This design was run with modified .lib files in place of the original ASAP7 PDK's. Gate delays, capacitances and power were changed (see the excerpt below), so these are not the results of the original ASAP7. The PDK's .lef, .gds and wire RC files are unchanged.

File: src/rtl/chess_turn_controller.sv
// Chess clock game sequencer: decides whose timer runs, hands the turn over on
// button presses, supports pause/resume and latches the winner on timer expiry.
module chess_turn_controller #(
  parameter int MOVE_W = 8,
  parameter bit INC_EN = 1'b1
) (
  input  logic              CLK,
  input  logic              CLR,
  input  logic              CE,
  input  logic              START,
  input  logic              PAUSE,
  input  logic              BTN1,
  input  logic              BTN2,
  input  logic              OVERFLOW1,
  input  logic              OVERFLOW2,
  output logic              EN1,
  output logic              EN2,
  output logic              LOAD,
  output logic              INC1,
  output logic              INC2,
  output logic              TURN,
  output logic              RUNNING,
  output logic              END,
  output logic [1:0]        WINNER,
  output logic [MOVE_W-1:0] MOVES
);

  typedef enum logic [2:0] {IDLE, RUN1, RUN2, PAUSED, DONE} state_t;

  state_t              state, next_state;
  logic                side, next_side;
  logic [1:0]          next_winner;
  logic [MOVE_W-1:0]   next_moves;
  logic                start_prev, pause_prev, btn1_prev, btn2_prev;
  logic                start_rise, pause_rise, btn1_rise, btn2_rise;
  logic                ovf;

  // Previous-value registers reset high so a level held through reset is not an edge
  always_ff @(posedge CLK or posedge CLR) begin
    if (CLR) begin
      start_prev <= 1'b1;
      pause_prev <= 1'b1;
      btn1_prev  <= 1'b1;
      btn2_prev  <= 1'b1;
    end else begin
      start_prev <= START;
      pause_prev <= PAUSE;
      btn1_prev  <= BTN1;
      btn2_prev  <= BTN2;
    end
  end

  assign start_rise = START & ~start_prev;
  assign pause_rise = PAUSE & ~pause_prev;
  assign btn1_rise  = BTN1  & ~btn1_prev;
  assign btn2_rise  = BTN2  & ~btn2_prev;
  assign ovf        = OVERFLOW1 | OVERFLOW2;

  always_ff @(posedge CLK or posedge CLR) begin
    if (CLR) begin
      state  <= IDLE;
      side   <= 1'b0;
      WINNER <= 2'b00;
      MOVES  <= '0;
    end else begin
      state  <= next_state;
      side   <= next_side;
      WINNER <= next_winner;
      MOVES  <= next_moves;
    end
  end

  // Overflow beats pause, pause beats a button press within the same cycle
  always_comb begin
    next_state  = state;
    next_side   = side;
    next_winner = WINNER;
    next_moves  = MOVES;
    EN1         = 1'b0;
    EN2         = 1'b0;
    INC1        = 1'b0;
    INC2        = 1'b0;
    LOAD        = 1'b0;
    END         = 1'b0;
    unique case (state)
      IDLE: begin
        LOAD = 1'b1;
        if (start_rise) begin
          next_state  = RUN1;
          next_moves  = '0;
          next_winner = 2'b00;
        end
      end
      RUN1: begin
        EN1 = CE & ~OVERFLOW1;
        if (ovf) begin
          next_state  = DONE;
          next_winner = {OVERFLOW1, OVERFLOW2};
        end else if (pause_rise) begin
          next_state = PAUSED;
          next_side  = 1'b0;
        end else if (btn1_rise) begin
          next_state = RUN2;
          INC1       = INC_EN;
        end
      end
      RUN2: begin
        EN2 = CE & ~OVERFLOW2;
        if (ovf) begin
          next_state  = DONE;
          next_winner = {OVERFLOW1, OVERFLOW2};
        end else if (pause_rise) begin
          next_state = PAUSED;
          next_side  = 1'b1;
        end else if (btn2_rise) begin
          next_state = RUN1;
          INC2       = INC_EN;
          if (MOVES != {MOVE_W{1'b1}})
            next_moves = MOVES + MOVE_W'(1);
        end
      end
      PAUSED: begin
        if (ovf) begin
          next_state  = DONE;
          next_winner = {OVERFLOW1, OVERFLOW2};
        end else if (pause_rise) begin
          next_state = side ? RUN2 : RUN1;
        end
      end
      DONE: begin
        END = 1'b1;
        if (start_rise)
          next_state = IDLE;
      end
      default: next_state = IDLE;
    endcase
  end

  assign TURN    = (state == RUN2) | ((state == PAUSED) & side);
  assign RUNNING = (state == RUN1) | (state == RUN2);

endmodule

File: config.mk
export PLATFORM = asap7
export DESIGN_NAME = chess_turn_controller
export DESIGN_NICKNAME = d
export VERILOG_FILES = /design/src/rtl/chess_turn_controller.sv
export SDC_FILE = /design/constraint.sdc
export NUM_CORES = 1
export LEC_CHECK = 0
export ABC_AREA = 1
export ABC_CLOCK_PERIOD_IN_PS = 365
export BC_NLDM_LIB_FILES = /design/modified/asap7sc7p5t_AO_RVT_FF_nldm_211120.lib /design/modified/asap7sc7p5t_INVBUF_RVT_FF_nldm_220122.lib /design/modified/asap7sc7p5t_OA_RVT_FF_nldm_211120.lib /design/modified/asap7sc7p5t_SIMPLE_RVT_FF_nldm_211120.lib /design/modified/asap7sc7p5t_SEQ_RVT_FF_nldm_220123.lib
export BUFFER_PORTS_ARGS = -buffer_cell BUFx2_ASAP7_75t_R
export CAP_MARGIN = 20
export CORE_ASPECT_RATIO = 0.9
export CORE_MARGIN = 0.75
export CORE_UTILIZATION = 55
export CORNER = BC
export CTS_BUF_LIST = BUFx8_ASAP7_75t_R
export CTS_CLUSTER_SIZE = 25
export DETAILED_ROUTE_END_ITERATION = 16
export PLACE_DENSITY = 0.9
export SLEW_MARGIN = 40
export SYNTH_ARGS = -nofsm -noshare
export SYNTH_HDL_FRONTEND = slang
export SYNTH_SLANG_ARGS = --single-unit
File: constraint.sdc
# times in ps, capacitances in fF
create_clock -name CLK -period 365 [get_ports CLK]
set_clock_uncertainty 10 [all_clocks]
set_input_delay 18.25 -clock CLK [delete_from_list [all_inputs] [get_ports CLK]]
set_output_delay 18.25 -clock CLK [all_outputs]
set_load 10 [all_outputs]
File: asap7_excerpts/config.mk
# Excerpt of asap7/config.mk
# A value set with ?= is a default, which the design's own settings replace.
export DONT_USE_CELLS          = *x1p*_ASAP7* *xp*_ASAP7*
export DONT_USE_CELLS          += SDF* ICG*
export PLACE_DENSITY ?= 0.60
export MIN_ROUTING_LAYER       ?= M2
export MIN_CLK_ROUTING_LAYER   ?= M4
export MAX_ROUTING_LAYER       ?= M7
File: asap7_excerpts/tech.lef
# Excerpt of asap7/lef/asap7_tech_1x_201209.lef
LAYER M2
  TYPE ROUTING ;
  DIRECTION HORIZONTAL ;
  WIDTH 0.018 ;
  PITCH 0.045 0.036 ;
END M2
LAYER M3
  TYPE ROUTING ;
  DIRECTION VERTICAL ;
  PITCH 0.036 ;
  WIDTH 0.018 ;
END M3
LAYER M4
  TYPE ROUTING ;
  DIRECTION HORIZONTAL ;
  PITCH 0.048 ;
  WIDTH 0.024 ;
END M4
LAYER M5
  TYPE ROUTING ;
  DIRECTION VERTICAL ;
  PITCH 0.048 ;
  WIDTH 0.024 ;
END M5
LAYER M6
  TYPE ROUTING ;
  DIRECTION HORIZONTAL ;
  PITCH 0.064 ;
  WIDTH 0.032 ;
END M6
LAYER M7
  TYPE ROUTING ;
  DIRECTION VERTICAL ;
  PITCH 0.064 ;
  WIDTH 0.032 ;
  TYPE ROUTING ;
  DIRECTION VERTICAL ;
END M7
# Excerpt of asap7/lef/asap7sc7p5t_28_R_1x_220121a.lef
SITE asap7sc7p5t
  CLASS CORE ;
  SIZE 0.054 BY 0.270 ;
END asap7sc7p5t
File: asap7_excerpts/setRC.tcl
# Excerpt of asap7/setRC.tcl
# kohm/um and fF/um, for estimates until the routed wires are extracted.
set_layer_rc -layer M2 -resistance 4.62311E-02 -capacitance 1.84542E-01
set_layer_rc -layer M3 -resistance 3.63251E-02 -capacitance 1.53955E-01
set_layer_rc -layer M4 -resistance 2.03083E-02 -capacitance 1.89434E-01
set_layer_rc -layer M5 -resistance 1.93005E-02 -capacitance 1.71593E-01
set_layer_rc -layer M6 -resistance 1.18619E-02 -capacitance 1.76146E-01
set_layer_rc -layer M7 -resistance 1.25311E-02 -capacitance 1.47030E-01
set_wire_rc -signal -resistance 3.23151E-02 -capacitance 1.73323E-01
set_wire_rc -clock -resistance 5.13971E-02 -capacitance 1.44549E-01
File: asap7_excerpts/modified/cells.lib
/* modified .lib (not the original values) */
/* An excerpt, not the whole library; the values are the modified ones that the flow read. Cells:
   for some kinds of gate, the type with the most instances after synthesis of run 1. Some cells of
   the worst setup path after synthesis of run 1 are included. Some of that path's arcs have their
   delay table, with only the index points near the path's slews and loads. Where several tables fit
   an arc's edges, the slowest sets its delay; tables that set no delay on this path are left out.
   The other tables are samples, cut to their first index points. Units and nominal conditions, the
   same in each file, are given once. Everything else is left out. */
/* /design/modified/asap7sc7p5t_AO_RVT_FF_nldm_211120.lib (modified) */
library (asap7sc7p5t_AO_RVT_FF_nldm_211120) {
  delay_model : table_lookup;
  capacitive_load_unit (1,ff);
  leakage_power_unit : "1pW";
  time_unit : "1ps";
  voltage_unit : "1V";
  input_threshold_pct_fall : 50;
  input_threshold_pct_rise : 50;
  nom_voltage : 0.77;
  output_threshold_pct_fall : 50;
  output_threshold_pct_rise : 50;
  slew_lower_threshold_pct_fall : 10;
  slew_lower_threshold_pct_rise : 10;
  slew_upper_threshold_pct_fall : 90;
  slew_upper_threshold_pct_rise : 90;
  lu_table_template (delay_template_7x7_x1) {
    variable_1 : input_net_transition;
    variable_2 : total_output_net_capacitance;
  }
  cell (AOI21x1_ASAP7_75t_R) {
    area : 0.11664;
    leakage_power () {
      value : 90.4877;
    }
    pin (Y) {
      direction : output;
      function : "(!A1 * !B) + (!A2 * !B)";
      timing () {
        related_pin : "B";
        timing_sense : negative_unate;
        timing_type : combinational;
        when : "(A1 * !A2)";
        cell_rise (delay_template_7x7_x1) {
          index_1 ("5, 10");
          index_2 ("5.76, 11.52, 23.04");
          values ( \
            "13.37, 22.8771, 41.8348", \
            "14.3489, 23.8524, 42.8243" \
          );
        }
      }
    }
    pin (A1) {
      direction : input;
      capacitance : 1.43816;
      rise_capacitance : 1.419;
      fall_capacitance : 1.43816;
    }
    pin (A2) {
      direction : input;
      capacitance : 1.26413;
      rise_capacitance : 1.26305;
      fall_capacitance : 1.26413;
    }
    pin (B) {
      direction : input;
      capacitance : 1.44028;
      rise_capacitance : 1.44028;
      fall_capacitance : 1.43739;
    }
  }
}
/* /design/modified/asap7sc7p5t_INVBUF_RVT_FF_nldm_220122.lib (modified) */
library (asap7sc7p5t_INVBUF_RVT_FF_nldm_211120) {
  lu_table_template (delay_template_7x7_x1) {
    variable_1 : input_net_transition;
    variable_2 : total_output_net_capacitance;
  }
  cell (BUFx3_ASAP7_75t_R) {
    area : 0.08748;
    leakage_power () {
      value : 75.6697;
    }
    pin (Y) {
      direction : output;
      function : "A";
      timing () {
        related_pin : "A";
        timing_sense : positive_unate;
        timing_type : combinational;
        cell_rise (delay_template_7x7_x1) {
          index_1 ("5, 10, 20");
          index_2 ("1.44, 2.88");
          values ( \
            "6.72748, 7.69701", \
            "7.61412, 8.57101", \
            "9.17879, 10.1471" \
          );
        }
      }
    }
    pin (A) {
      direction : input;
      capacitance : 0.79754;
      rise_capacitance : 0.797371;
      fall_capacitance : 0.79754;
    }
  }
  cell (INVx1_ASAP7_75t_R) {
    area : 0.04374;
    leakage_power () {
      value : 34.8993;
    }
    pin (Y) {
      direction : output;
      function : "!A";
    }
    pin (A) {
      direction : input;
      capacitance : 0.60167;
      rise_capacitance : 0.601637;
      fall_capacitance : 0.60167;
    }
  }
  cell (INVx5_ASAP7_75t_R) {
    area : 0.10206;
    pin (Y) {
      direction : output;
      function : "!A";
      timing () {
        related_pin : "A";
        timing_sense : negative_unate;
        timing_type : combinational;
        cell_rise (delay_template_7x7_x1) {
          index_1 ("20, 40");
          index_2 ("2.88, 5.76");
          values ( \
            "6.36603, 8.50791", \
            "8.42558, 11.2491" \
          );
        }
      }
    }
    pin (A) {
      direction : input;
      capacitance : 2.84101;
      rise_capacitance : 2.84101;
      fall_capacitance : 2.83547;
    }
  }
}
/* /design/modified/asap7sc7p5t_OA_RVT_FF_nldm_211120.lib (modified) */
library (asap7sc7p5t_OA_RVT_FF_nldm_211120) {
  lu_table_template (delay_template_7x7_x1) {
    variable_1 : input_net_transition;
    variable_2 : total_output_net_capacitance;
  }
  power_lut_template (power_template_7x7_x1) {
    variable_1 : input_transition_time;
    variable_2 : total_output_net_capacitance;
  }
  cell (OAI21x1_ASAP7_75t_R) {
    area : 0.11664;
    leakage_power () {
      value : 49.4503;
    }
    pin (Y) {
      direction : output;
      function : "(!A1 * !A2) + (!B)";
      timing () {
        related_pin : "A1";
        timing_sense : negative_unate;
        timing_type : combinational;
        cell_rise (delay_template_7x7_x1) {
          index_1 ("5, 10");
          index_2 ("0.72, 1.44");
          values ( \
            "4.57446, 5.72402", \
            "5.47771, 6.60924" \
          );
        }
      }
      internal_power () {
        related_pin : "B";
        when : "(!A1 * A2)";
        rise_power (power_template_7x7_x1) {
          index_1 ("5, 10, 20");
          index_2 ("0.72, 1.44");
          values ( \
            "0.349698, 0.35646", \
            "0.341597, 0.345677", \
            "0.341694, 0.34479" \
          );
        }
      }
    }
    pin (A1) {
      direction : input;
      capacitance : 1.4127;
      rise_capacitance : 1.4127;
      fall_capacitance : 1.39641;
    }
    pin (A2) {
      direction : input;
      capacitance : 1.22997;
      rise_capacitance : 1.22848;
      fall_capacitance : 1.22997;
    }
    pin (B) {
      direction : input;
      capacitance : 1.57193;
      rise_capacitance : 1.57123;
      fall_capacitance : 1.57193;
    }
  }
}
/* /design/modified/asap7sc7p5t_SIMPLE_RVT_FF_nldm_211120.lib (modified) */
library (asap7sc7p5t_SIMPLE_RVT_FF_nldm_250407) {
  lu_table_template (delay_template_7x7) {
    variable_1 : input_net_transition;
    variable_2 : total_output_net_capacitance;
  }
  power_lut_template (power_template_7x7) {
    variable_1 : input_transition_time;
    variable_2 : total_output_net_capacitance;
  }
  cell (AND3x1_ASAP7_75t_R) {
    area : 0.08748;
    cell_leakage_power : 48.3617;
    leakage_power () {
      value : 48.3617;
    }
    pin (Y) {
      direction : output;
      function : "(A * B * C)";
      timing () {
        related_pin : "A";
        timing_sense : positive_unate;
        timing_type : combinational;
        cell_rise (delay_template_7x7) {
          index_1 ("5, 10");
          index_2 ("0.72, 1.44");
          values ( \
            "12.6672, 14.7259", \
            "13.677, 15.7243" \
          );
        }
      }
    }
    pin (A) {
      direction : input;
      capacitance : 0.561857;
      rise_capacitance : 0.561083;
      fall_capacitance : 0.561857;
    }
    pin (B) {
      direction : input;
      capacitance : 0.526704;
      rise_capacitance : 0.526704;
      fall_capacitance : 0.517097;
    }
    pin (C) {
      direction : input;
      capacitance : 0.555059;
      rise_capacitance : 0.555059;
      fall_capacitance : 0.544791;
    }
  }
  cell (NAND2x1_ASAP7_75t_R) {
    area : 0.08748;
    cell_leakage_power : 44.5439;
    leakage_power () {
      value : 44.5439;
    }
    pin (Y) {
      direction : output;
      function : "(!A) + (!B)";
    }
    pin (A) {
      direction : input;
      capacitance : 1.14372;
      rise_capacitance : 1.14372;
      fall_capacitance : 1.10803;
    }
    pin (B) {
      direction : input;
      capacitance : 1.14538;
      rise_capacitance : 1.14368;
      fall_capacitance : 1.14538;
    }
  }
  cell (NAND2x2_ASAP7_75t_R) {
    area : 0.1458;
    pin (Y) {
      direction : output;
      function : "(!A) + (!B)";
      timing () {
        related_pin : "A";
        timing_sense : negative_unate;
        timing_type : combinational;
        cell_rise (delay_template_7x7) {
          index_1 ("20, 40, 80");
          index_2 ("5.76, 11.52, 23.04");
          values ( \
            "17.8286, 25.1892, 39.7612", \
            "23.6211, 31.8412, 46.436", \
            "31.9189, 42.6894, 59.7631" \
          );
        }
      }
    }
    pin (A) {
      direction : input;
      capacitance : 2.22504;
      rise_capacitance : 2.22504;
      fall_capacitance : 2.15836;
    }
    pin (B) {
      direction : input;
      capacitance : 2.35507;
      rise_capacitance : 2.35103;
      fall_capacitance : 2.35507;
    }
  }
  cell (NOR2x1_ASAP7_75t_R) {
    area : 0.08748;
    cell_leakage_power : 54.5888;
    leakage_power () {
      value : 54.5888;
    }
    pin (Y) {
      direction : output;
      function : "(!A * !B)";
      timing () {
        related_pin : "A";
        timing_sense : negative_unate;
        timing_type : combinational;
        cell_fall (delay_template_7x7) {
          index_1 ("20, 40, 80");
          index_2 ("0.72, 1.44, 2.88");
          values ( \
            "6.24573, 7.57062, 9.79266", \
            "8.03973, 9.78327, 12.671", \
            "10.4759, 12.7158, 16.5284" \
          );
        }
      }
      timing () {
        related_pin : "B";
        timing_sense : negative_unate;
        timing_type : combinational;
        cell_rise (delay_template_7x7) {
          index_1 ("5, 10");
          index_2 ("0.72, 1.44");
          values ( \
            "3.46436, 4.60252", \
            "4.26343, 5.46946" \
          );
        }
      }
      internal_power () {
        related_pin : "B";
        rise_power (power_template_7x7) {
          index_1 ("5, 10, 20");
          index_2 ("0.72, 1.44");
          values ( \
            "0.559466, 0.572395", \
            "0.545091, 0.555813", \
            "0.542551, 0.547991" \
          );
        }
      }
    }
    pin (A) {
      direction : input;
      capacitance : 1.13302;
      rise_capacitance : 1.09486;
      fall_capacitance : 1.13302;
    }
    pin (B) {
      direction : input;
      capacitance : 1.14836;
      rise_capacitance : 1.14836;
      fall_capacitance : 1.14632;
    }
  }
  cell (NOR2x2_ASAP7_75t_R) {
    area : 0.1458;
    pin (Y) {
      direction : output;
      function : "(!A * !B)";
      timing () {
        related_pin : "B";
        timing_sense : negative_unate;
        timing_type : combinational;
        cell_fall (delay_template_7x7) {
          index_1 ("5, 10, 20, 40");
          index_2 ("2.88, 5.76, 11.52, 23.04");
          values ( \
            "4.47065, 6.49171, 10.4274, 18.2261", \
            "5.3283, 7.37284, 11.3361, 19.153", \
            "6.70074, 9.13314, 13.1538, 20.9974", \
            "8.49706, 11.6771, 16.6597, 24.7173" \
          );
        }
      }
    }
    pin (A) {
      direction : input;
      capacitance : 2.19264;
      rise_capacitance : 2.12033;
      fall_capacitance : 2.19264;
    }
    pin (B) {
      direction : input;
      capacitance : 2.31564;
      rise_capacitance : 2.31564;
      fall_capacitance : 2.31125;
    }
  }
  cell (OR2x2_ASAP7_75t_R) {
    area : 0.08748;
    cell_leakage_power : 89.7112;
    leakage_power () {
      value : 89.7112;
    }
    pin (Y) {
      direction : output;
      function : "(A) + (B)";
      timing () {
        related_pin : "A";
        timing_sense : positive_unate;
        timing_type : combinational;
        cell_rise (delay_template_7x7) {
          index_1 ("5, 10, 20");
          index_2 ("1.44, 2.88");
          values ( \
            "11.5698, 13.4776", \
            "12.834, 14.7368", \
            "15.2166, 17.1194" \
          );
        }
      }
    }
    pin (A) {
      direction : input;
      capacitance : 0.470778;
      rise_capacitance : 0.460439;
      fall_capacitance : 0.470778;
    }
    pin (B) {
      direction : input;
      capacitance : 0.469074;
      rise_capacitance : 0.469074;
      fall_capacitance : 0.468606;
    }
  }
  cell (TIEHIx1_ASAP7_75t_R) {
    area : 0.04374;
    cell_leakage_power : 0.830252;
    leakage_power () {
      value : 0.830252;
    }
    pin (H) {
      direction : output;
      function : "1";
    }
  }
}
/* /design/modified/asap7sc7p5t_SEQ_RVT_FF_nldm_220123.lib (modified) */
library (asap7sc7p5t_SEQ_RVT_FF_nldm_220123) {
  lu_table_template (delay_template_7x7) {
    variable_1 : input_net_transition;
    variable_2 : total_output_net_capacitance;
  }
  power_lut_template (passive_power_template_7x1) {
    variable_1 : input_transition_time;
  }
  cell (DFFASRHQNx1_ASAP7_75t_R) {
    area : 0.37908;
    leakage_power () {
      value : 209.738;
    }
    pin (QN) {
      direction : output;
      function : "IQN";
      timing () {
        related_pin : "CLK";
        timing_sense : non_unate;
        timing_type : rising_edge;
        cell_fall (delay_template_7x7) {
          index_1 ("5, 10");
          index_2 ("2.88, 5.76, 11.52, 23.04");
          values ( \
            "30.3918, 36.6534, 46.7517, 64.778", \
            "31.3914, 37.6512, 47.7491, 65.7599" \
          );
        }
      }
    }
    pin (CLK) {
      direction : input;
      capacitance : 0.578625;
      rise_capacitance : 0.578625;
      fall_capacitance : 0.578402;
      internal_power () {
        when : "(!D * !RESETN * !SETN * !QN)";
        rise_power (passive_power_template_7x1) {
          index_1 ("5, 10, 20");
          values ( \
            "0.270945, 0.267025, 0.263227" \
          );
        }
      }
    }
    pin (D) {
      direction : input;
      capacitance : 0.716943;
      rise_capacitance : 0.716943;
      fall_capacitance : 0.713588;
    }
    pin (RESETN) {
      direction : input;
      capacitance : 0.923345;
      rise_capacitance : 0.923345;
      fall_capacitance : 0.920348;
    }
    pin (SETN) {
      direction : input;
      capacitance : 1.33913;
      rise_capacitance : 1.33643;
      fall_capacitance : 1.33913;
    }
    ff (IQN,IQNN) {
      clear : "!SETN";
      clocked_on : "CLK";
      next_state : "!D";
      preset : "!RESETN";
    }
  }
}
# results with the modified .lib
Yosys cells after proc, flatten, opt, wreduce, memory -nomap -nowiden
Cells that the tools add are included.
{"block": "totals", "reg_bits": 18, "inputBits": 9, "elab_cells": 90}
{"block": "op_classes", "n_addsub": 1, "eq_ne": 18, "n_mux": 38, "bitwise_logic": 16, "n_reduce_logical": 9}
{"operator": "8-bit two-way mux", "n": 5}
{"operator": "3-bit two-way mux", "n": 10}
{"operator": "2-bit inequality test, second input constant", "n": 9}
{"operator": "1-bit two-way mux", "n": 16}
{"operator": "8-bit case mux with 2 select lines", "n": 1}
{"operator": "3-bit case mux with 5 select lines", "n": 1}
{"operator": "5-bit AND reduction", "n": 2}
{"operator": "8-bit by 1-bit adder with 8-bit output, second input constant", "n": 1}
{"operator": "4-bit inequality test, second input constant", "n": 2}
{"operator": "8-bit inequality test, second input constant", "n": 1}
{"operator": "1-bit AND", "n": 7}
{"operator": "3-bit by 2-bit == test with 1-bit output, second input constant", "n": 2}
{"operator": "2-bit two-way mux", "n": 3}
{"operator": "1-bit inverter", "n": 6}
{"operator": "6-bit AND reduction", "n": 1}
{"operator": "2-bit nonzero test", "n": 3}
{"operator": "2-bit case mux with 2 select lines", "n": 1}
{"operator": "3-bit by 1-bit == test with 1-bit output, second input constant", "n": 1}
{"operator": "3-bit == test, second input constant", "n": 1}
{"operator": "3-bit logical NOT", "n": 1}
{"operator": "3-bit inequality test, second input constant", "n": 1}
{"operator": "1-bit OR", "n": 3}
{"operator": "3-bit AND reduction", "n": 1}
{"operator": "3-bit OR reduction", "n": 1}
{"operator": "other kinds (2)", "n": 2}

Logic depth before layout (Yosys ltp)
Gate-level depths: netlist of run 1.
{"block": "logic_depth", "word_depth": 6, "ltp_mapped": 8, "depth_no_buf": 8}

Worst setup path before layout of run 1
OpenSTA, ideal clock, no wires.
{"block": "synth_timing", "kind": "reg-to-reg", "start": "register state[1]", "end": "register MOVES[7]", "setup_ps": 9.4, "arrival_time_ps": 116.5, "t_required_ps": 345.6, "setup_slack_ps": 229.0, "stages_incl_launch_ff": 8, "period_less_slack_ps": 136.0, "path_cell_list": "DFFASRHQNx1 NAND2x2 NOR2x2 INVx5 NOR2x2 AOI21x1 NOR2x1 NOR2x1"}
{"block": "synth_via", "elab_chain_cells": 3}
{"element": "start: declaration", "line_no": "30", "rtl": "state_t state, next_state;"}
{"element": "start signal: assignment", "line_no": "66", "rtl": "state <= next_state;"}
{"element": "3-bit by 2-bit == test with 1-bit output or 3-bit logical NOT (tied branches)", "line_no": "85", "rtl": "unique case (state)"}
{"element": "2-bit inequality test (no line) or 2-bit nonzero test (tied branches)"}
{"element": "6-bit AND reduction (no line)"}
{"element": "end signal: assignment", "line_no": "69", "rtl": "MOVES <= next_moves;"}
{"element": "end: declaration", "line_no": "25", "rtl": "output logic [MOVE_W-1:0] MOVES"}
Several ways; a longest one is shown, not always the timed one.
A chain may end at the register's enable or synchronous reset.

Worst setup path after layout of run 1
{"block": "layout_timing", "start": "register state[2]", "end": "output INC2"}
{"block": "layout_via", "elab_chain_cells": 2}
{"element": "3-bit by 2-bit == test with 1-bit output", "line_no": "85"}
{"element": "1-bit two-way mux", "line_no": "85"}
{"element": "end: declaration", "line_no": "20", "rtl": "output logic INC2,"}
No other way between the ends.

Cells and area after synthesis of run 1, for the excerpt's cell types
{"lib_cell": "NOR2x1", "n": 47, "area_um2": 4.112}
{"lib_cell": "INVx1", "n": 35, "area_um2": 1.531}
{"lib_cell": "DFFASRHQNx1", "n": 18, "area_um2": 6.823}
{"lib_cell": "OAI21x1", "n": 14, "area_um2": 1.633}
{"lib_cell": "AND3x1", "n": 9, "area_um2": 0.787}
{"lib_cell": "NAND2x1", "n": 9, "area_um2": 0.787}
{"lib_cell": "AOI21x1", "n": 7, "area_um2": 0.816}
{"lib_cell": "NOR2x2", "n": 2, "area_um2": 0.292}
{"lib_cell": "NAND2x2", "n": 1, "area_um2": 0.146}
{"lib_cell": "INVx5", "n": 1, "area_um2": 0.102}
{"lib_cell": "BUFx3", "n": 1, "area_um2": 0.087}
{"lib_cell": "OR2x2", "n": 1, "area_um2": 0.087}
{"lib_cell": "TIEHIx1", "n": 1, "area_um2": 0.044}
{"lib_cell": "types not in the excerpt (7)", "n": 23, "area_um2": 2.654}
{"lib_cell": "total", "n": 169, "area_um2": 19.902}

Slew, load and delay along the worst setup path after synthesis of run 1
OpenSTA, ideal clock, no wires.
{"block": "synth_launch", "kind": "reg-to-reg", "launch_clk_at_ps": 0.0}
{"lib_cell": "DFFASRHQNx1", "pins": "CLK -> QN", "edges": "rise -> fall", "in_slew_ps": 0.0, "fanout": 4, "output_load_fF": 6.63, "cell_delay_ps": 37.2, "t_out_ps": 37.2}
{"lib_cell": "NAND2x2", "pins": "A -> Y", "edges": "fall -> rise", "in_slew_ps": 28.9, "fanout": 6, "output_load_fF": 6.24, "cell_delay_ps": 21.1, "t_out_ps": 58.2}
{"lib_cell": "NOR2x2", "pins": "B -> Y", "edges": "rise -> fall", "in_slew_ps": 26.4, "fanout": 2, "output_load_fF": 12.84, "cell_delay_ps": 15.2, "t_out_ps": 73.4}
{"lib_cell": "INVx5", "pins": "A -> Y", "edges": "fall -> rise", "in_slew_ps": 21.4, "fanout": 2, "output_load_fF": 3.89, "cell_delay_ps": 7.3, "t_out_ps": 80.7}
{"lib_cell": "NOR2x2", "pins": "B -> Y", "edges": "rise -> fall", "in_slew_ps": 8.5, "fanout": 2, "output_load_fF": 3.72, "cell_delay_ps": 5.7, "t_out_ps": 86.3}
{"lib_cell": "AOI21x1", "pins": "B -> Y", "edges": "fall -> rise", "in_slew_ps": 8.4, "fanout": 7, "output_load_fF": 7.99, "cell_delay_ps": 17.7, "t_out_ps": 104.1}
{"lib_cell": "NOR2x1", "pins": "A -> Y", "edges": "rise -> fall", "in_slew_ps": 33.0, "fanout": 1, "output_load_fF": 1.15, "cell_delay_ps": 8.4, "t_out_ps": 112.4}
{"lib_cell": "NOR2x1", "pins": "B -> Y", "edges": "fall -> rise", "in_slew_ps": 9.1, "fanout": 1, "output_load_fF": 0.72, "cell_delay_ps": 4.1, "t_out_ps": 116.5}
{"block": "synth_capture", "arrival_time_ps": 116.5, "t_required_ps": 345.6, "setup_slack_ps": 229.0}

# results with the modified .lib
==> run_results.csv, run 1 <==
group,metric,value,unit
yosys,synth_area_leaders,"DFFASRHQNx1, NOR2x1, OAI21x1, INVx1, NOR3x1",
floorplanning,die_w,7.84,um
clock_tree,clock-sinks,18,
timing,setup_viol,0,
timing,final.period_utilization,0.425,
setup_path,reg2reg_slack,214,ps
layout,fill_cells,182,
setup_path,critPathRequiredTime,337,ps
pwr,p_leak,10.8,nW
setup_path,path_cells,"INVx4 -> NOR2x1 -> INVx1 -> NOR2x1 -> AND2x2 -> BUFx2",
setup_path,worstPathArrival,127,ps
place,place.gp.congestion,0.513,
clock_tree,cts_root_buf,"BUFx8",
clock_tree,cts_setup_buffers,0,
routing,drcViolationCount,0,
setup_path,rr_worst_depth,7,
hold_path,min_to,"start_prev",
routing,drt-wirelength-per-cell,1.29,um
pwr,switchingPower,0.000293,W
layout,fin_nets,232,
clock_tree,clock_latency,20,ps
setup_path,critPathMostFrequentCell,"NOR2x1",
setup_path,path_max_fanout,6,
timing,min_period,155,ps
grt,grt_max_degree,19,
grt,grt_pass1_vias,1429,
clock_tree,clk_pin_slew,7,ps
place,placed_cells,250,
routing,finalWirelength,337,um
yosys,synthDistinctLibCells,20,
yosys,synth_area,19.9,um^2
clock_tree,cts_tree,"done",
clock_tree,postCtsResizedCells,0,
clock_tree,cts-buffers-inserted,3,
layout,syn_to_final_growth,23.9,%
yosys,ys_seq_area_frac,0.343,
grt,track_usage,0.0835,
yosys,synth.avg_cell_area,0.118,um^2
pwr,p_int,0.000196,W
pwr,pwr-share-clk,0.114,
pwr,ir_drop,0.00667,V
timing,rsz0062_at_grt,"false",
clock_tree,clockBufferDepth,2,
setup_path,regToRegEndpoint,"MOVES[7]",
floorplanning,placeableCoreArea,34.1,um^2
clock_tree,postCtsHoldBufs,8,
layout,multi_input_area,11.0,um^2
grt,grt-ovfl-total,0,
place,io_buffers,26,
timing,slew_headroom,0.651,
routing,via_per_inst,5.41,
hold_path,worstHoldStart,"START",
hold_path,hold_depth,3,
place,dp_hpwl,265,um
timing,fmax,6.45,GHz
layout,layout-drive-gt1-share,0.226,
setup_path,end_kind,"primary output",
yosys,synth_cells,169,
yosys,synth-seq-cells,18,
pwr,cellPowerDensity,19800,nW/um^2
flow_run,cap_violations,0,
pwr,power.share.switching,0.598,
grt,grt_pass1_wl,594,um
setup_path,worstReg2RegStart,"state[0]",
floorplanning,io_pins,27,
floorplanning,die_area,56.5,um^2
setup_path,slowest_stage,"DFFASRHQNx1",
setup_path,critPathKind,"reg -> out",
layout,n_antenna_cell,0,
setup_path,critical_path.max_stage_delay,38,ps
floorplanning,fp-row-count,20,
yosys,synth_top_cell_area_share,0.343,
layout,final_util,0.723,
outcome,status,"complete, no violations",
timing,tightest_slew,112,ps
pwr,combPwrFrac,0.632,
timing,final_hold_viol_count,0,
clock_tree,cts_max_level,1,
layout,regArea,6.82,um^2
timing,slew_viol_final,0,
routing,via_count,1413,
yosys,yosys.area.top_type,"DFFASRHQNx1",
hold_path,holdCritPathClass,"in -> reg",
setup_path,critPathLaunchType,"register",
layout,layout.cells.non_filler,261,
floorplanning,die_y,7.21,um
pwr,seqPwrFrac,0.254,
floorplanning,initial_core_util,0.583,
routing,drtIter0Drc,30,
timing,final.setup.tns,0,ps
routing,postRouteAntennaNets,0,
yosys,synth_warnings,1,
routing,first_pass_iters,2,
worst max-delay path, delay by kind of cell (launching register included):
| family | cells | cell delay [ps] |
|---|---|---|
| flops | 1 | 38 |
| buf+inv | 3 | 38 |
| simple gates | 3 | 29 |
synth_stat cells:
library cell   n
NOR2x1        47
INVx1         35
DFFASRHQNx1   18
OAI21x1       14
AND3x1         9
NAND2x1        9
AO21x1         7
AOI21x1        7
NOR3x1         6
AND2x2         4
INVx4          3
NOR2x2         2
AND4x1         1
BUFx2          1
BUFx3          1
INVx5          1
NAND2x2        1
NOR3x2         1
OR2x2          1
TIEHIx1        1
metal layers:
layer,up-vias,wire (um),track usage
M1,596,-,-
M2,736,138,0.195
M3,63,158,0.167
M4,18,27,0.0221
M5,0,12,0.0258
M6,0,0,0
M7,-,0,0
cells by family (layout without fill, tap and decap cells):
group,count (synthesis),in the layout,synth area share
and+or+nand+nor,81,81,0.398
buffers and inverters,41,76,0.103
AOI/OAI and AO/OA,28,28,0.154
DFF,18,18,0.343
other,1,18,0.00220
power groups by stage:
stage | sequential, W | combinational [W] | clock (W)
2_1_floorplan | 0.000121 | 0.000267 | 0
3_3_place_gp | 0.000125 | 0.000306 | 0
3_5_place_dp | 0.000126 | 0.000308 | 0
4_1_cts | 0.000125 | 0.000310 | 0.0000563
5_1_grt | 0.000127 | 0.000323 | 0.0000585
6_report | 0.000124 | 0.000309 | 0.0000558
flip-flops by register name, indices dropped and copies added (netlist names):
signal and flops:
WINNER 2, side 1, state 3, MOVES 8, pause_prev 1, btn1_prev 1, btn2_prev 1, start_prev 1
worst max-delay path by stage:
| stage | startpoint | endpoint | slack (ps) | cells after the start |
|---|---|---|---|---|
| after floorplan | state[1] | MOVES[7] | 229 | 7 |
| after global placement | state[0] | MOVES[7] | 222 | 7 |
| after detailed placement | state[0] | MOVES[7] | 219 | 7 |
| after CTS | state[2] | INC2 | 211 | 6 |
| after global routing | state[2] | INC2 | 206 | 6 |
| final | state[2] | INC2 | 210 | 6 |
placed cells by master, fill, tap and decap left out, types with 2 or more instances in the layout:
cell type | Yosys | final
NOR2x1 | 47 | 47
INVx1 | 35 | 35
BUFx2 | 1 | 34
DFFASRHQNx1 | 18 | 18
TIEHIx1 | 1 | 18
OAI21x1 | 14 | 14
NAND2x1 | 9 | 9
AND3x1 | 9 | 9
AO21x1 | 7 | 7
AOI21x1 | 7 | 7
NOR3x1 | 6 | 6
AND2x2 | 4 | 4
INVx4 | 3 | 3
BUFx8 | 0 | 3
NOR2x2 | 2 | 2
stage by stage:
step,cell area (um^2),setup WS [ps],total power (W),hold WS (ps)
after floorplan,20.6,229,0.000388,1.77
after global placement,23.5,222,0.000431,8.56
after detailed placement,23.5,219,0.000434,8.66
after CTS,24.7,211,0.000492,1.32
after global routing,24.7,206,0.000509,1.48
final,24.7,210,0.000489,1.36
cell type report:
class                           count  area share
Clock buffer                        3      0.0213
Inverter                           39      0.0769
Multi-Input combinational cell    109       0.445
Sequential cell                    18       0.277
Tap cell                           40      0.0473
Tie cell                           18      0.0319
Timing Repair Buffer               34       0.101
Power figures use the tool's default switching activity.
==> run 2, diff against run 1 <==
ABC_CLOCK_PERIOD_IN_PS = 160   (was 365)
clock period = 160 ps   (was 365 ps; I/O delays follow)
# results with the modified .lib
==> run 2 against run 1 <==
Compared with the run above:
- power increased by 130%
- sequential power rose by 130%
- critical path depth is the same
- largest cell class unchanged
- highest routed layer unchanged
==> run_results.csv, run 2 (synthesis results as in run 1) <==
group,metric,value,unit
outcome,status,"complete, no violations",
floorplanning,die_w,7.84,um
clock_tree,cts_setup_buffers,0,
routing,drcViolationCount,0,
routing,drtIter0Drc,5,
layout,reg.largest.list,"MOVES (8), state (3), WINNER (2)",
hold_path,hold_depth,5,
place,placed_cells,252,
floorplanning,initial_core_util,0.583,
clock_tree,clockBufferDepth,2,
clock_tree,cts_tree,"done",
timing,min_period,146,ps
clock_tree,clock_latency,20,ps
timing,fmax,6.84,GHz
layout,layout_commonest_cell,"NOR2x1",
setup_path,rr_worst_depth,7,
routing,via_per_inst,5.50,
layout,layout-drive-gt1-share,0.275,
floorplanning,placeableCoreArea,34.1,um^2
timing,rsz0062_at_grt,"false",
setup_path,regToRegEndpoint,"MOVES[7]",
grt,track_usage,0.0956,
setup_path,path_buf_inv,3,
setup_path,critPathRequiredTime,142,ps
floorplanning,die_area,56.5,um^2
floorplanning,die_y,7.21,um
routing,postRouteAntennaNets,0,
layout,syn_to_final_growth,29.4,%
timing,slew_headroom,0.862,
layout,n_antenna_cell,0,
layout,fin_nets,246,
timing,fin_ws,13.7,ps
hold_path,worstHoldStart,"OVERFLOW1",
setup_path,slowest_stage,"DFFASRHQNx1",
grt,grt_pass1_wl,673,um
layout,layout.cells.non_filler,276,
grt,grt-ovfl-total,0,
place,placed_cell_area,23.7,um^2
pwr,p_leak,11.2,nW
clock_tree,cts_max_level,1,
layout,top_register,"MOVES",
clock_tree,cts_root_buf,"BUFx8",
setup_path,critical_path.max_stage_delay,39,ps
timing,slew_viol_final,0,
setup_path,critPathMostFrequentCell,"NOR2x1",
setup_path,critPathKind,"reg -> out",
routing,finalWirelength,382,um
floorplanning,fp-row-count,20,
grt,grt_max_degree,19,
setup_path,critPathTopFamily,"flip-flops",
timing,final.setup.tns,0,ps
clock_tree,postCtsResizedCells,0,
timing,final_hold_viol_count,0,
place,dpl_worst_slack,27.3,ps
clock_tree,cts-buffers-inserted,3,
timing,final.period_utilization,0.914,
clock_tree,clock-sinks,18,
place,place.gp.congestion,0.506,
layout,largest_reg_flops,8,
setup_path,critPathLaunchType,"register",
grt,grt_pass1_vias,1494,
flow_run,cap_violations,0,
place,io_buffers,26,
hold_path,min_to,"WINNER[1]",
floorplanning,io_pins,27,
routing,via_count,1517,
place,dp_hpwl,281,um
pwr,ir_drop,0.0128,V
setup_path,end_kind,"primary output",
layout,final_area,25.8,um^2
pwr,cellPowerDensity,43900,nW/um^2
timing,setup_viol,0,
setup_path,worstPathArrival,128,ps
clock_tree,postCtsHoldBufs,20,
setup_path,path_cells,"INVx4 -> NOR2x1 -> INVx1 -> NOR2x1 -> AND2x2 -> BUFx2",
layout,final_util,0.755,
hold_path,holdCritPathClass,"in -> reg",
timing,tightest_slew,44.0,ps
setup_path,reg2reg_slack,25,ps
clock_tree,clk_pin_slew,7,ps
setup_path,path_max_fanout,6,
routing,first_pass_iters,2,
setup_path,worstReg2RegStart,"state[0]",
routing,drt-wirelength-per-cell,1.38,um
layout,final_cell_mix,"NOR2x1, BUFx2, INVx1",
-- run 2: routing by layer --
metal	track usage	vias up	routed length, um
M3	0.211	94	197
M7	0	-	0
M4	0.0259	17	43
M6	0	0	0
M1	-	625	-
M2	0.207	781	132
M5	0.0201	0	9
-- run 2: worst max-delay path by stage --
stage                        start       end  slack [ps]  depth (start not counted)
after global placement    state[1]  MOVES[7]          29                          7
after CTS                 state[2]      INC2          14                          6
final                     state[2]      INC2          14                          6
after detailed placement  state[0]  MOVES[7]          27                          7
after floorplan           state[1]  MOVES[7]          24                          7
after global routing      state[2]      INC2          10                          6
-- run 2: worst min-delay path, stage by stage --
cell	delay, ps
BUFx2	6
BUFx2	8
AND3x1	8
INVx1	5
OAI21x1	3
-- run 2: report_power, final --
group	total, W	switching [W]	internal (W)
sequential	0.000284	0.0000883	0.000196
clock	0.000133	0.0000622	0.0000712
combinational	0.000714	0.000526	0.000188
total	0.00113	0.000676	0.000455
-- run 2: layout make-up --
type                            count  area [um^2]
Clock buffer                        3        0.525
Clock inverter                      1       0.0583
Fill cell                         178         8.35
Inverter                           39         1.90
Multi-Input combinational cell    109         11.0
Sequential cell                    18         6.82
Tap cell                           40         1.17
Tie cell                           18        0.787
Timing Repair Buffer               48         3.53
-- run 2: metrics by stage --
stage                     hold WS, ps  power, W
final                            1.66   0.00113
after global routing             3.28   0.00118
after CTS                        1.62   0.00114
after detailed placement        -1.59  0.000990
after global placement          -1.69  0.000985
after floorplan                 -8.48  0.000886
==> run 3, diff against run 2 <==
--- a/config.mk
+++ b/config.mk
@@ -10,3 +10,2 @@
 export BC_NLDM_LIB_FILES = /design/modified/asap7sc7p5t_AO_RVT_FF_nldm_211120.lib /design/modified/asap7sc7p5t_INVBUF_RVT_FF_nldm_220122.lib /design/modified/asap7sc7p5t_OA_RVT_FF_nldm_211120.lib /design/modified/asap7sc7p5t_SIMPLE_RVT_FF_nldm_211120.lib /design/modified/asap7sc7p5t_SEQ_RVT_FF_nldm_220123.lib
-export BUFFER_PORTS_ARGS = -buffer_cell BUFx2_ASAP7_75t_R
 export CAP_MARGIN = 20
@@ -19,3 +18,4 @@
 export DETAILED_ROUTE_END_ITERATION = 16
-export PLACE_DENSITY = 0.9
+export DONT_BUFFER_PORTS = 1
+export PLACE_DENSITY = 0.83
 export SLEW_MARGIN = 40
--- a/constraint.sdc
+++ b/constraint.sdc
@@ -5,2 +5,2 @@
 set_output_delay 8 -clock CLK [all_outputs]
-set_load 10 [all_outputs]
+set_load 5 [all_outputs]
# results with the modified .lib
==> run 3 against run 2 <==
Compared with the run above:
- via count is 4.3% lower
- clock-buffer cell count unchanged
- sequential share of layout area up 1.6 points
- worst hold slack got worse by 0.15 ps
- global-route usage down 0.63 points
- final cell count decreased by 7.2%
- maximum frequency up 3.2%
- setup slack improved by 4.5 ps
- clock power is essentially flat
- largest cell class unchanged
- largest power group unchanged
- highest routed layer unchanged
==> run_results.csv, run 3 (synthesis results as in run 1) <==
group,metric,value,unit
outcome,status,"complete, no violations",
grt,grt_pass1_vias,1413,
timing,final_hold_viol_count,0,
floorplanning,io_pins,27,
layout,fin_nets,226,
pwr,cellPowerDensity,39700,nW/um^2
floorplanning,fp-row-count,20,
layout,reg.largest.list,"MOVES (8), state (3), WINNER (2)",
setup_path,critical_path.max_stage_delay,39,ps
setup_path,critPathLaunchType,"register",
setup_path,reg2reg_slack,18,ps
setup_path,critPathTopFamily,"simple AND/OR/NAND/NOR gates",
layout,final_cell_mix,"NOR2x1, INVx1, BUFx2",
setup_path,path_max_fanout,7,
layout,syn_to_final_growth,22.1,%
setup_path,rr_worst_depth,7,
timing,rsz0062_at_grt,"false",
clock_tree,clock_latency,20,ps
timing,tightest_slew,112,ps
routing,postRouteAntennaNets,0,
routing,drt-wirelength-per-cell,1.45,um
setup_path,regToRegEndpoint,"MOVES[7]",
flow_run,cap_violations,0,
place,place.gp.congestion,0.502,
clock_tree,cts-buffers-inserted,3,
setup_path,end_kind,"register",
layout,top_register,"MOVES",
routing,drtIter0Drc,16,
routing,first_pass_iters,2,
layout,largest_reg_flops,8,
timing,fmax,7.05,GHz
clock_tree,cts_max_level,1,
setup_path,slowest_stage,"DFFASRHQNx1",
place,dp_hpwl,280,um
timing,final.period_utilization,0.886,
layout,layout_commonest_cell,"NOR2x1",
pwr,ir_drop,0.00951,V
floorplanning,placeableCoreArea,34.1,um^2
layout,layout.cells.non_filler,256,
layout,layout-drive-gt1-share,0.208,
setup_path,path_buf_inv,1,
setup_path,crit_cells,7,
routing,via_count,1452,
clock_tree,cts_setup_buffers,0,
clock_tree,cts_tree,"done",
setup_path,path_cells,"NAND2x2 -> NOR2x2 -> INVx5 -> NOR2x2 -> AOI21x1 -> NOR2x1 -> NOR2x1",
timing,setup_viol,0,
setup_path,worstSetupEndpoint,"MOVES[7]",
floorplanning,die_y,7.21,um
setup_path,critPathRequiredTime,160,ps
grt,grt_max_degree,19,
layout,n_antenna_cell,0,
timing,slew_viol_final,0,
timing,slew_headroom,0.649,
place,placed_cells,226,
routing,via_per_inst,5.67,
grt,grt-ovfl-total,0,
clock_tree,postCtsHoldBufs,26,
timing,min_period,142,ps
clock_tree,clk_pin_slew,7,ps
clock_tree,clockBufferDepth,2,
place,io_buffers,0,
routing,finalWirelength,372,um
floorplanning,die_w,7.84,um
clock_tree,clock-sinks,18,
floorplanning,die_area,56.5,um^2
timing,final.setup.tns,0,ps
clock_tree,cts_root_buf,"BUFx8",
routing,drcViolationCount,0,
setup_path,cp-startpoint,"state[1]",
grt,grt_pass1_wl,625,um
clock_tree,postCtsResizedCells,0,
hold_path,holdCritPathClass,"in -> async",
pwr,p_leak,10.7,nW
floorplanning,initial_core_util,0.583,
setup_path,worstPathArrival,142,ps
setup_path,critPathKind,"reg -> reg",
setup_path,worstReg2RegStart,"state[1]",
grt,track_usage,0.0893,
run 3: layer usage:
layer | GRT usage | vias to the layer above | wire length (um)
M7 | 0 | - | 0
M6 | 0 | 0 | 0
M5 | 0.0185 | 0 | 11
M4 | 0.0274 | 16 | 36
M3 | 0.198 | 88 | 191
M2 | 0.189 | 763 | 132
M1 | - | 585 | -
run 3: cell type report:
cell class	instances	area (um^2)
Multi-Input combinational cell	109	11.0
Tap cell	40	1.17
Inverter	39	1.90
Clock inverter	1	0.0583
Fill cell	167	9.81
Timing Repair Buffer	28	2.07
Tie cell	18	0.787
Sequential cell	18	6.82
Clock buffer	3	0.525
run 3: worst reg2reg max path: stages, from the launching register on:
cell and delay [ps]:
DFFASRHQNx1 39, NAND2x2 23, NOR2x2 13, INVx5 7, NOR2x2 6, AOI21x1 19, NOR2x1 10, NOR2x1 4
run 3: worst min path at each step:
stage                         start    endpoint  slack [ps]  depth (start not counted)
after global placement        START  start_prev          -8                          0
final                           CLR    MOVES[4]           2                          1
after CTS                 OVERFLOW2   WINNER[0]           1                          5
after floorplan                BTN1   btn1_prev          -8                          0
after detailed placement      START  start_prev          -8                          0
after global routing      OVERFLOW2   WINNER[0]           2                          5
run 3: report_power, final:
part | leakage, nW | internal, W | switching, W
Sequential | 2.27 | 0.000196 | 0.0000879
Clock | 0.300 | 0.0000713 | 0.0000643
Combinational | 8.11 | 0.000147 | 0.000397
run 3: stage by stage:
| stage | instance area [um^2] | util | power (W) | hold WS [ps] | setup slack (ps) |
|---|---|---|---|---|---|
| 5_1_grt | 24.3 | 0.712 | 0.00100 | 2.00 | 13.8 |
| 6_report | 24.3 | 0.712 | 0.000964 | 1.51 | 18.2 |
| 3_5_place_dp | 21.8 | 0.640 | 0.000812 | -8.41 | 20.3 |
| 4_1_cts | 24.3 | 0.712 | 0.000966 | 1.18 | 19.2 |
| 2_1_floorplan | 20.6 | - | 0.000771 | -8.48 | 29.0 |
| 3_3_place_gp | 21.8 | 0.640 | 0.000803 | -8.43 | 24.6 |
